### config.mk
export PLATFORM = asap7
export DESIGN_NAME = hpgp_turbo_enc
export DESIGN_NICKNAME = d
export VERILOG_FILES = /design/src/rtl/hpgp_turbo_enc.sv
export SDC_FILE = /design/constraint.sdc
export NUM_CORES = 1
export LEC_CHECK = 0
export ABC_AREA = 1
export BUFFER_PORTS_ARGS = -buffer_cell BUFx2_ASAP7_75t_R
export CORE_MARGIN = 1
export CORE_UTILIZATION = 40
export CORNER = TC
export DETAILED_ROUTE_END_ITERATION = 16
export GPL_TIMING_DRIVEN = 0
export SLEW_MARGIN = 20
export SYNTH_ARGS = -nofsm -noshare
export SYNTH_HDL_FRONTEND = slang
export SYNTH_SLANG_ARGS = --single-unit
### constraint.sdc
# times in ps, capacitances in fF
create_clock -name clk -period 600 [get_ports clk]
set_input_delay 30 -clock clk [delete_from_list [all_inputs] [get_ports clk]]
set_output_delay 30 -clock clk [all_outputs]
set_load 0.5 [all_outputs]
### src/rtl/hpgp_turbo_enc.sv
// Duo-binary 8-state turbo constituent encoder pair (P natural, Q interleaved) with block framing.
// Optional rate-16/21 parity puncturing is compiled in with HPGP_PUNCT_16_21_EN.
module hpgp_turbo_enc #(
    parameter int CNT_W       = 12,
    parameter int NUM_PAIRS_0 = 64,
    parameter int NUM_PAIRS_1 = 544,
    parameter int NUM_PAIRS_2 = 2080
) (
    input  logic       clk,
    input  logic       n_rst,
    input  logic [1:0] pb_size,
    input  logic       din_vld,
    input  logic [1:0] din_sys,
    input  logic [1:0] din_itl,
    output logic       dout_vld,
    output logic [1:0] sys_out,
    output logic [1:0] par_out,
    output logic [1:0] par_keep,
    output logic       sop,
    output logic       eop
);
    // valid/ready: no ready exists; every cycle with din_vld=1 consumes one pair, results appear one cycle later with dout_vld=1.
    typedef enum logic {IDLE, RUN} blk_state_t;

    blk_state_t       state_r, state_nx;
    logic [CNT_W-1:0] cnt_r, cnt_nx, n_cur;
    logic [1:0]       size_r, size_nx, size_cur;
    logic [2:0]       sp_r, sp_nx, sq_r, sq_nx;
    logic             fb_p, fb_q, par_p, par_q, last;
    logic [1:0]       keep_nx;

    function automatic logic [CNT_W-1:0] pairs_for(input logic [1:0] code);
        case (code)
            2'd0:    return CNT_W'(NUM_PAIRS_0);
            2'd1:    return CNT_W'(NUM_PAIRS_1);
            default: return CNT_W'(NUM_PAIRS_2);
        endcase
    endfunction

    always_comb begin
        state_nx = state_r;
        cnt_nx   = cnt_r;
        size_nx  = size_r;
        sp_nx    = sp_r;
        sq_nx    = sq_r;
        // The first pair of a block takes its size from the live input; later pairs use the latched code.
        size_cur = (state_r == IDLE) ? pb_size : size_r;
        n_cur    = pairs_for(size_cur);
        last     = (cnt_r == n_cur - 1'b1);
        fb_p     = din_sys[1] ^ din_sys[0] ^ sp_r[2];
        fb_q     = din_itl[1] ^ din_itl[0] ^ sq_r[2];
        par_p    = fb_p ^ sp_r[0] ^ sp_r[2];
        par_q    = fb_q ^ sq_r[0] ^ sq_r[2];
`ifdef HPGP_PUNCT_16_21_EN
        // cnt restarts at 0 each block, so its low three bits are the puncturing phase.
        keep_nx  = {(cnt_r[2:0] == 3'd0) || (cnt_r[2:0] == 3'd3) || (cnt_r[2:0] == 3'd6),
                    (cnt_r[2:0] == 3'd0) || (cnt_r[2:0] == 3'd4)};
`else
        keep_nx  = 2'b11;
`endif
        if (din_vld) begin
            size_nx = size_cur;
            if (last) begin
                cnt_nx   = '0;
                state_nx = IDLE;
                sp_nx    = 3'b000;
                sq_nx    = 3'b000;
            end else begin
                cnt_nx   = cnt_r + 1'b1;
                state_nx = RUN;
                sp_nx    = {sp_r[1] ^ din_sys[1], sp_r[0] ^ din_sys[1], fb_p};
                sq_nx    = {sq_r[1] ^ din_itl[1], sq_r[0] ^ din_itl[1], fb_q};
            end
        end
    end

    always_ff @(posedge clk or posedge n_rst) begin
        if (n_rst) begin
            state_r <= IDLE;
            cnt_r   <= '0;
            size_r  <= 2'b00;
            sp_r    <= 3'b000;
            sq_r    <= 3'b000;
        end else begin
            state_r <= state_nx;
            cnt_r   <= cnt_nx;
            size_r  <= size_nx;
            sp_r    <= sp_nx;
            sq_r    <= sq_nx;
        end
    end

    always_ff @(posedge clk or posedge n_rst) begin
        if (n_rst) begin
            dout_vld <= 1'b0;
            sys_out  <= 2'b00;
            par_out  <= 2'b00;
            par_keep <= 2'b00;
            sop      <= 1'b0;
            eop      <= 1'b0;
        end else begin
            dout_vld <= din_vld;
            if (din_vld) begin
                sys_out  <= din_sys;
                par_out  <= {par_p, par_q};
                par_keep <= keep_nx;
                sop      <= (state_r == IDLE);
                eop      <= last;
            end else begin
                par_keep <= 2'b00;
                sop      <= 1'b0;
                eop      <= 1'b0;
            end
        end
    end
endmodule

### Yosys cells after proc, flatten, opt, wreduce, memory -nomap -nowiden

Index checks and enable logic that the tools add are counted.

| cells by class | value |
|---|---|
| add/subtract/negate cells | 2 |
| bitwise gates (word level) | 13 |
| equality and inequality tests | 2 |
| reduce and logical (&&, ||, !) cells | 1 |
| multiplexer cells | 9 |

Operators by type and width:

| operator | count |
|---|---|
| $pmux 12 s2 | 1 |
| $add 12x1->12 const B | 1 |
| $eq 12x12->1 | 1 |
| $mux 12 | 1 |
| $sub 12x1->12 const B | 1 |
| $xor 1x1->1 | 12 |
| $mux 3 | 2 |
| $mux 2 | 2 |
| $mux 1 | 3 |
| $eq 2x1->1 const B | 1 |
| $logic_not 2->1 | 1 |
| $not 1->1 | 1 |

| word-level totals | value |
|---|---|
| flip-flop bits (word level) | 30 |
| output and inout bits | 9 |
| input port bits | 9 |
| logic and storage cells | 38 |

### Longest topological paths before layout

Gate-level depths: netlist (run 1).

| logic depth | value |
|---|---|
| depth in word-level cells | 6 |
| gate-level depth with buffers | 8 |
| mapped depth without buffers | 7 |

### Worst setup path after synthesis (run 1)

OpenSTA, ideal clock, no wires.

| path | value |
|---|---|
| kind | flip-flop to flip-flop |
| start | reg cnt_r[0] |
| end | reg sp_r[0] |
| data required time | 571.4 ps |
| clock period less this slack | 250.6 ps |
| library setup time | 28.6 ps |
| arrival | 222.0 ps |
| buffers on the path | 0 |
| cell stages (with the launch flop) | 8 |
| slack | 349.4 ps |
| cells stage by stage | DFFASRHQNx1 -> NOR2x2 -> NAND2x1 -> NOR2x1 -> AND2x2 -> NAND2x1 -> OAI21x1 -> OAI21x1 |

| between the ends | value |
|---|---|
| longest elaborated chain between the ends | 2 |

RTL lines:

| what | line | text |
|---|---|---|
| start: declaration | 26 | `logic [CNT_W-1:0] cnt_r, cnt_nx, n_cur;` |
| start signal: assignment | 86 | `cnt_r <= cnt_nx;` |
| $eq 12x12->1 | 49 | `last = (cnt_r == n_cur - 1'b1);` |
| $mux 3 | 63 | `if (last) begin` |
| end signal: assignment | 88 | `sp_r <= sp_nx;` |
| end: declaration | 28 | `logic [2:0] sp_r, sp_nx, sq_r, sq_nx;` |

Every way passes these cells.
A chain may end at the register's enable or synchronous reset.

### Worst setup path after layout (run 1)

| path | value |
|---|---|
| start | reg cnt_r[0] |
| end | reg sq_r[0] |

| between the ends | value |
|---|---|
| longest elaborated chain between the ends | 2 |

RTL lines:

| what | line | text |
|---|---|---|
| $eq 12x12->1 | 49 |  |
| $mux 3 | 63 |  |
| end signal: assignment | 89 | `sq_r <= sq_nx;` |
| end: declaration | 28 |  |

Every way passes these cells.

==> impl_metrics.json, run 1 <==
{
  "pwr-share-comb": 0.458,
  "syn_avg_cell_area_um2": 0.147,
  "tns_ps": 0,
  "internal_power_w": 0.000122,
  "drc": 0,
  "synth_top_area_share": 0.434,
  "drv_slew": 0,
  "die_w_um": 9.82,
  "core_region_area_um2": 58.8,
  "status": "completed",
  "rows": 28,
  "netlist_instances": 166,
  "clock-sinks": 28,
  "cap_violations": 0,
  "first_global_vias": 1441,
  "worstMarginPinSlew_ps": 80.1,
  "post-place-cells": 266,
  "p_switching_w": 0.0000850,
  "ant_nets": 0,
  "cp.arrival_ps": 306,
  "clock_path_buffers": 2,
  "ir_worst_vdd_mv": 1.23,
  "routed_wirelength_um": 374,
  "grt_pass1_wl_um": 646,
  "p_sw_frac": 0.411,
  "htree_num_levels": 1,
  "rsz0062_at_grt": "false",
  "routedWlPerCell_um": 1.34,
  "period_share": 0.450,
  "cts_root_buffer": "BUFx2",
  "clk_latency_ps": 55,
  "final_cell_mix": "BUFx2 (34), DFFASRHQNx1 (28), TIEHIx1 (28), INVx1 (23), NOR2x1 (20)",
  "die_area_um2": 96.4,
  "cts_buffers": 3,
  "overflow": 0,
  "ys_ff_latch": 28,
  "start_util": 0.416,
  "final_layout_size_suffix_gt1_frac": 0.321,
  "syn_area_um2": 24.5,
  "cts_tree": "done",
  "ys_seq_area_frac": 0.434,
  "grt_max_degree": 29,
  "setup_viol": 0,
  "pwr-share-seq": 0.427,
  "layout.nets": 234,
  "fin_skew_ps": 6.93,
  "post-cts-setup-buffers": 0,
  "slew_headroom": 0.750,
  "grt_usage": 0.0512,
  "vias": 1498,
  "ctsResizeCount": 0,
  "clockPowerShare": 0.115,
  "p_leak_nw": 18.3,
  "timing.fmax_mhz": 3700,
  "ys.warnings.count": 1,
  "hold_viol_final": 0,
  "endpoint_kind": "flop",
  "worstSetupPathType": "reg -> reg",
  "synthTopCellsByArea": "DFFASRHQNx1 (43%), OAI21x1 (8.6%), XOR2x2 (7.9%)",
  "required_ps": 636,
  "dr.first_iter.drc_count": 49,
  "clkSlewWorstSetupHoldPaths_ps": 53,
  "synth_cell_types": 22,
  "final_common_cell": "BUFx2",
  "ioPinCount": 18,
  "port_buffers": 17,
  "dp_hpwl_um": 278,
  "start_kind": "flop",
  "fillers": 344,
  "die_y_um": 9.82,
  "min_period_ps": 270,
  "synth_top_cell_by_area": "DFFASRHQNx1",
  "holdCritPathClass": "in -> reg",
  "drtPass1Iterations": 2,
  "post-route-util": 0.505,
  "gp_congestion": 0.497,
  "syn2layout_area_growth_pct": 21.3,
  "antenna_cells": 0,
  "via_per_inst": 5.35,
  "p_per_area_nw_per_um2": 6970,
  "crit_fanout": 7,
  "fin_cells": 280
}
-- area by class of cell --
type / count / area (µm²) / area share
plain buffers: 7 / 0.700 / 0.0236
clock inverters: 1 / 0.0729 / 0.00246
tie cells: 28 / 1.22 / 0.0413
multi-input cells: 107 / 12.1 / 0.407
flip-flops and latches: 28 / 10.6 / 0.358
inverters: 23 / 1.01 / 0.0339
clock buffers: 3 / 0.219 / 0.00737
repair buffers: 27 / 2.11 / 0.0713
well taps: 56 / 1.63 / 0.0550
-- routing by layer --
metal  share of wire  wire (µm)  GRT usage
M2              0.45        169      0.126
M3              0.45        168     0.0922
M4             0.061         23     0.0133
M5             0.032         12     0.0195
M6                 0          0          0
M7                 0          0          0
-- cell usage after synthesis, drive strengths merged --
cell	number
NAND3	5
OR4	1
DFFASRHQN	28
NOR3	1
OR3	1
NAND2	11
AND2	6
AOI21	5
XOR2	13
OR2	4
OAI21	18
AND4	3
OA21	4
XNOR2	5
AO21	7
BUF	7
INV	23
TIEHI	1
NOR2	23
-- what timing repair did --
action / 4_1_cts / 5_1_grt
hold endpoints to repair: 5 / 7
endpoints found under the setup margin: 0 / 0
hold buffers: 6 / 2
-- worst max-delay path, cell delays in order, from the launching register on --
cell,delay (ps)
DFFASRHQNx1,86
NOR2x2,29
NAND2x1,21
NOR2x1,17
AND2x2,25
NAND2x1,17
OAI21x1,34
OAI21x1,22
-- registers in the layout, indices dropped and copies added (netlist names) --
register,cells
sp_r,3
par_keep,1
eop,1
sop,1
size_r,2
sys_out,2
state_r,1
par_out,2
cnt_r,12
sq_r,3
-- stage by stage --
| stage | hold WS, ps | power (W) | area [µm²] | setup slack (ps) |
|---|---|---|---|---|
| 6_report | 3.10 | 0.000207 | 29.7 | 330 |
| 3_3_place_gp | 42.8 | 0.000184 | 28.5 | 333 |
| 4_1_cts | 2.37 | 0.000208 | 29.2 | 329 |
| 5_1_grt | 1.02 | 0.000215 | 29.7 | 319 |
| 3_5_place_dp | 42.7 | 0.000184 | 28.5 | 333 |
| 2_1_floorplan | 19.6 | 0.000173 | 25.6 | 349 |
-- kinds of logic (layout without fill, tap and decap cells) --
family / Yosys count / in the layout / synth area share
AND/OR/NAND/NOR: 55 / 55 / 0.224
AO/OA/AOI/OAI: 34 / 34 / 0.151
buffers and inverters: 30 / 61 / 0.0698
flip-flops: 28 / 28 / 0.434
XOR/XNOR: 18 / 18 / 0.119
other: 1 / 28 / 0.00179
-- power by group through the flow --
stage	Combinational, W	Sequential, W	Clock (W)
detailed placement	0.0000937	0.0000907	0
global placement	0.0000937	0.0000906	0
CTS	0.0000946	0.0000887	0.0000242
global route	0.0000998	0.0000898	0.0000257
floorplan	0.0000844	0.0000884	0
finish	0.0000946	0.0000884	0.0000239
-- worst paths after layout --
kind	from	end	slack (ps)	depth (start not counted)
worst max-delay path	cnt_r[0]$_DFFE_PP0P_	sq_r[0]$_DFFE_PP0P_	330	7
worst min-delay path	din_itl[1]	sq_r[2]$_DFFE_PP0P_	3	3
worst max register to register	cnt_r[0]$_DFFE_PP0P_	sq_r[0]$_DFFE_PP0P_	330	7
worst min register to register	sq_r[2]$_DFFE_PP0P_	sq_r[2]$_DFFE_PP0P_	69	3
max in group asynchronous	n_rst	cnt_r[8]$_DFFE_PP0P_	496	6
min in group asynchronous	n_rst	sq_r[1]$_DFFE_PP0P_	13	4
No activity file was read; power rests on OpenSTA's default activity.
==> run 2, diff against run 1 <==
- clock period: 600 -> 220 ps (I/O delays scaled with it)
==> impl_metrics.json, run 2 (synthesis gave the netlist of run 1 again) <==
{
  "cts_buffers": 3,
  "layout.nets": 253,
  "timing.fmax_mhz": 3720,
  "ant_nets": 0,
  "setup_viol": 12,
  "routedWlPerCell_um": 1.32,
  "largest_register": "cnt_r",
  "start_kind": "flop",
  "status": "finished, violations left",
  "min_period_ps": 269,
  "antenna_cells": 0,
  "crit_path_frequent_cell": "OAI21x1",
  "clockPowerShare": 0.108,
  "via_per_inst": 5.24,
  "multiInputGateArea_um2": 12.3,
  "required_ps": 253,
  "post_dp_cell_area_um2": 28.6,
  "reg_top3": "cnt_r (12), sp_r (3), sq_r (3)",
  "gp_congestion": 0.542,
  "setup_ws_ps": -48.8,
  "overflow": 0,
  "core_region_area_um2": 58.8,
  "ir_worst_vdd_mv": 4.36,
  "r2r-end": "sq_r[0]$_DFFE_PP0P_",
  "critical_path.startpoint": "state_r$_DFFE_PP0P_",
  "grt_max_degree": 29,
  "final_cell_mix": "BUFx2 (43), DFFASRHQNx1 (28), TIEHIx1 (28), INVx1 (22), NOR2x1 (20)",
  "pwr-share-seq": 0.393,
  "crit_fanout": 7,
  "fin_skew_ps": 7.11,
  "clock-sinks": 28,
  "worstMarginPinSlew_ps": 81.9,
  "largest_register_ffs": 12,
  "p_sw_frac": 0.404,
  "grt_usage": 0.0536,
  "seq_area_um2": 10.6,
  "wl_m3_um": 200,
  "pwr-share-comb": 0.499,
  "vias": 1568,
  "holdWs_ps": 3.72,
  "final_layout_size_suffix_gt1_frac": 0.383,
  "htree_num_levels": 1,
  "wl_m4_um": 22,
  "fillers": 313,
  "port_buffers": 17,
  "die_y_um": 9.82,
  "clk_latency_ps": 54,
  "drtPass1Iterations": 3,
  "syn2layout_area_growth_pct": 28.7,
  "drv_slew": 0,
  "start_util": 0.416,
  "cp.arrival_ps": 302,
  "drc": 0,
  "die_area_um2": 96.4,
  "clkSlewWorstSetupHoldPaths_ps": 52,
  "routed_wirelength_um": 394,
  "path_cells": "BUFx12, AND2x4, OAI21x1, NOR2x1, OAI21x1, OAI21x1, OAI21x1",
  "critPathMaxStageDelay_ps": 81,
  "p_leak_nw": 20.5,
  "cap_violations": 0,
  "grt_pass1_wl_um": 685,
  "rsz0062_at_grt": "true",
  "r2r_slack_ps": -49,
  "first_global_vias": 1532,
  "die_w_um": 9.82,
  "post-route-util": 0.535,
  "fin_area_um2": 31.5,
  "period_share": 1.22,
  "endpoint_kind": "flop",
  "fin_cells": 299,
  "final_common_cell": "BUFx2",
  "ioPinCount": 18,
  "rows": 28,
  "internal_power_w": 0.000354,
  "wl_m2_um": 155,
  "dp_hpwl_um": 289,
  "hold_viol_final": 0,
  "holdCritPathClass": "in -> reg",
  "p_per_area_nw_per_um2": 18900,
  "violations": "negative setup slack",
  "rr_worst_depth": 7,
  "cts_tree": "done",
  "clock_path_buffers": 2,
  "p_switching_w": 0.000240,
  "dr.first_iter.drc_count": 32,
  "worstSetupPathType": "reg -> reg",
  "cp_slowest_cell": "DFFASRHQNx1",
  "cts_root_buffer": "BUFx2",
  "post-place-cells": 266,
  "slew_headroom": 0.744,
  "r2r-start": "state_r$_DFFE_PP0P_",
  "endpoint": "sq_r[0]$_DFFE_PP0P_"
}
## run 2: area by class of cell
cell class,instances,share of cell area
Buffer,7,0.0213
Clock buffer,3,0.00695
Clock inverter,1,0.00232
Inverter,23,0.0329
Multi-Input combinational cell,107,0.390
Sequential cell,28,0.337
Tap cell,56,0.0519
Tie cell,28,0.0389
Timing Repair Buffer,46,0.118
## run 2: metal layers
layer  vias to the layer above  track usage  part of all wire
M2                         861        0.120              0.39
M7                           -            0                 0
M3                          53        0.109              0.51
M4                          16       0.0133             0.056
M1                         638            -                 -
M6                           0            0                 0
M5                           0       0.0191             0.038
## run 2: worst min-delay path by stage
stage,to,depth (start not counted),slack [ps],startpoint
after global routing,size_r[0]$_DFFE_PP0P_,4,2,pb_size[0]
final,sys_out[0]$_DFFE_PP0P_,4,4,din_sys[0]
after floorplan,par_keep[0]$_DFF_PP0_,0,0.6,din_vld
after global placement,par_keep[0]$_DFF_PP0_,1,24,din_vld
after detailed placement,par_keep[0]$_DFF_PP0_,1,24,din_vld
after CTS,sys_out[0]$_DFFE_PP0P_,4,3,din_sys[0]
## run 2: metrics by stage
step                      total power (W)  TNS [ps]  worst slack (ps)
after floorplan                  0.000473      -234             -27.3
after global placement           0.000501      -409             -44.1
after detailed placement         0.000504      -430             -45.4
after CTS                        0.000594      -413             -46.3
after global routing             0.000619      -573             -58.2
final                            0.000594      -462             -48.8
## run 2: what timing repair did
action | CTS | global route
endpoints found under the hold margin | 11 | 10
setup buffers | 7 | 2
resized for setup | 1 | 0
hold buffers | 13 | 4
setup endpoints to repair | 14 | 12
pin swaps | 5 | 7
gates cloned | 1 | 0
## run 2: power by group through the flow
| stage | Sequential, W | Combinational, W | Clock (W) |
|---|---|---|---|
| 2_1_floorplan | 0.000241 | 0.000232 | 0 |
| 3_3_place_gp | 0.000246 | 0.000255 | 0 |
| 3_5_place_dp | 0.000247 | 0.000257 | 0 |
| 4_1_cts | 0.000234 | 0.000294 | 0.0000654 |
| 5_1_grt | 0.000237 | 0.000313 | 0.0000688 |
| 6_report | 0.000233 | 0.000297 | 0.0000638 |
## run 2: worst max-delay path: cells and delay by family (launching register included)
kind / cells / cell delay, ps
and+or+nand+nor: 2 / 37
buffers and inverters: 1 / 37
DFF: 1 / 81
AOI/OAI and AO/OA: 4 / 90
==> run 3, diff against run 2 <==
- ABC_AREA: 1 -> default
- SLEW_MARGIN: 20 -> default
==> impl_metrics.json, run 3 <==
{
  "period_share": 1.29,
  "path_buf_inv": 2,
  "required_ps": 273,
  "wl_m4_um": 18,
  "ys_ff_latch": 28,
  "post-route-util": 0.543,
  "die_area_um2": 87.1,
  "cp_slowest_cell": "DFFASRHQNx1",
  "overflow": 0,
  "first_global_vias": 1319,
  "status": "finished, violations left",
  "synth_top_area_share": 0.494,
  "rows": 26,
  "pwr-share-seq": 0.490,
  "clockPowerShare": 0.127,
  "grt_max_degree": 29,
  "crit_path_frequent_cell": "BUFx6f",
  "drtPass1Iterations": 2,
  "rsz0062_at_grt": "true",
  "synth-async-reset-ratio": 1.00,
  "ys_seq_area_frac": 0.494,
  "start_util": 0.420,
  "total_power_w": 0.000499,
  "vias": 1350,
  "p_sw_frac": 0.312,
  "r2r-end": "sq_r[0]$_DFFE_PP0P_",
  "synth.most_common_cell": "DFFASRHQNx1",
  "r2r-start": "state_r$_DFFE_PP0P_",
  "dr.max_layer_used": "M5",
  "cp.arrival_ps": 336,
  "gp_congestion": 0.522,
  "violations": "negative setup slack",
  "ir_worst_vdd_mv": 3.78,
  "critical_path.startpoint": "state_r$_DFFE_PP0P_",
  "cts_root_buffer": "BUFx2",
  "synth_top_cell_by_area": "DFFASRHQNx1",
  "drv_slew": 0,
  "holdCritPathClass": "in -> reg",
  "r2r_slack_ps": -64,
  "p_leak_nw": 19.3,
  "p_switching_w": 0.000155,
  "drc": 0,
  "fin_cells": 254,
  "fin_skew_ps": 5.60,
  "wl_m2_um": 142,
  "core_region_area_um2": 51.2,
  "wl_m3_um": 159,
  "min_period_ps": 284,
  "routed_wirelength_um": 333,
  "via_per_inst": 5.31,
  "clkSlewWorstSetupHoldPaths_ps": 50,
  "syn_avg_cell_area_um2": 0.162,
  "syn_area_um2": 21.5,
  "crit_fanout": 7,
  "synth_cell_types": 26,
  "crit_cells": 7,
  "slew_headroom": 0.257,
  "hold_viol_final": 0,
  "largest_register_ffs": 12,
  "ant_nets": 0,
  "largest_register": "cnt_r",
  "pwr-share-comb": 0.384,
  "p_per_area_nw_per_um2": 17900,
  "setup_viol": 15,
  "die_w_um": 9.33,
  "path_delay_family": "compound AO/OA/AOI/OAI gates",
  "clock-sinks": 28,
  "cts_buffers": 3,
  "final_common_cell": "BUFx2",
  "grt_pass1_wl_um": 568,
  "layout.nets": 212,
  "critPathMaxStageDelay_ps": 69,
  "final_layout_size_suffix_gt1_frac": 0.485,
  "die_y_um": 9.33,
  "worstSetupPathType": "reg -> reg",
  "endpoint": "sq_r[0]$_DFFE_PP0P_",
  "syn2layout_area_growth_pct": 29.2,
  "yosys-top-cells-count": "DFFASRHQNx1 (28), INVx1 (17), NAND2x1 (15)",
  "cap_violations": 0,
  "routedWlPerCell_um": 1.31,
  "final_cell_mix": "BUFx2 (34), DFFASRHQNx1 (28), TIEHIx1 (28), INVx1 (17), NAND2x1 (14)",
  "setup_ws_ps": -63.5,
  "post-place-cells": 229,
  "netlist_instances": 133,
  "ioPinCount": 18,
  "endpoint_kind": "flop",
  "timing.fmax_mhz": 3530,
  "htree_num_levels": 1,
  "reg_top3": "cnt_r (12), sp_r (3), sq_r (3)",
  "ys.warnings.count": 1,
  "dr.first_iter.drc_count": 24,
  "antenna_cells": 0,
  "holdWs_ps": 3.73,
  "grt_usage": 0.0502,
  "rr_worst_depth": 7,
  "cts_tree": "done",
  "start_kind": "flop",
  "worstMarginPinSlew_ps": 238,
  "dp_hpwl_um": 238,
  "synthFlopType": "DFFASRHQNx1",
  "path_cells": "BUFx6f, OR2x2, AO21x1, OA21x2, OR5x1, BUFx6f, OA211x2",
  "synthTopCellsByArea": "DFFASRHQNx1 (49%), XNOR2x2 (8.9%), NAND2x1 (6.1%)",
  "clk_latency_ps": 53,
  "clock_path_buffers": 2,
  "port_buffers": 17,
  "internal_power_w": 0.000343,
  "tns_ps": -842
}
run 3: cell types whose count changed after synthesis, sizes merged, moves of 6 or more:
cell,delta
AO21,-6
NOR2,-22
OAI21,-16
XNOR2,+7
OA211,+7
run 3: stage by stage:
step	worst slack [ps]	cell area, µm²
5_1_grt	-68.4	27.8
3_5_place_dp	-66.9	25.5
3_3_place_gp	-66.4	25.5
4_1_cts	-62.2	27.5
6_report	-63.5	27.8
2_1_floorplan	-55.7	22.7
run 3: layer usage:
metal / track usage / up-vias
M7: 0 / -
M5: 0.0206 / 0
M2: 0.109 / 759
M4: 0.0122 / 13
M1: - / 534
M3: 0.103 / 44
M6: 0 / 0
run 3: kinds of logic (layout without fill, tap and decap cells):
kind of cell | after synthesis | in the layout | synth area share
AO/OA/AOI/OAI | 19 | 19 | 0.102
XOR/XNOR | 20 | 20 | 0.149
buffers and inverters | 25 | 67 | 0.0719
flip-flops | 28 | 28 | 0.494
other | 1 | 28 | 0.00203
AND/OR/NAND/NOR | 40 | 40 | 0.182
run 3: worst min-delay path by stage:
stage	start	to	slack, ps	depth (start not counted)
2_1_floorplan	din_vld	par_keep[0]$_DFF_PP0_	0.6	0
3_3_place_gp	din_vld	par_keep[0]$_DFF_PP0_	19	1
3_5_place_dp	din_vld	par_keep[0]$_DFF_PP0_	19	1
4_1_cts	din_vld	par_keep[0]$_DFF_PP0_	0.8	4
5_1_grt	din_sys[0]	sys_out[0]$_DFFE_PP0P_	2	5
6_report	din_sys[0]	sys_out[0]$_DFFE_PP0P_	4	5
run 3: timing repair:
item | in CTS | in global routing
hold buffers | 10 | 1
gates cloned | 0 | 0
pin swaps | 9 | 3
setup endpoints to repair | 15 | 16
resized for setup | 4 | 0
setup buffers | 7 | 3
endpoints found under the hold margin | 7 | 1
run 3: power groups by stage:
| stage | sequential (W) | combinational [W] | clock [W] |
|---|---|---|---|
| after floorplan | 0.000246 | 0.000143 | 0 |
| after global placement | 0.000251 | 0.000159 | 0 |
| after detailed placement | 0.000253 | 0.000160 | 0 |
| after CTS | 0.000245 | 0.000184 | 0.0000649 |
| after global routing | 0.000248 | 0.000199 | 0.0000686 |
| final | 0.000244 | 0.000191 | 0.0000632 |
run 3: area by class of cell:
class / instances / area (µm²)
clock buffer: 3 / 0.219
fill: 279 / 23.4
clock inverter: 1 / 0.0729
sequential: 28 / 10.6
timing repair buffer: 38 / 2.97
inverter: 18 / 0.802
tap: 52 / 1.52
tie: 28 / 1.22
multi-input combinational: 79 / 9.62
buffer: 7 / 0.744
run 3: worst min-delay path, cell delays in order:
cell and delay (ps):
BUFx2 15, BUFx2 19, INVx1 12, NAND2x1 9
OA21x2 16
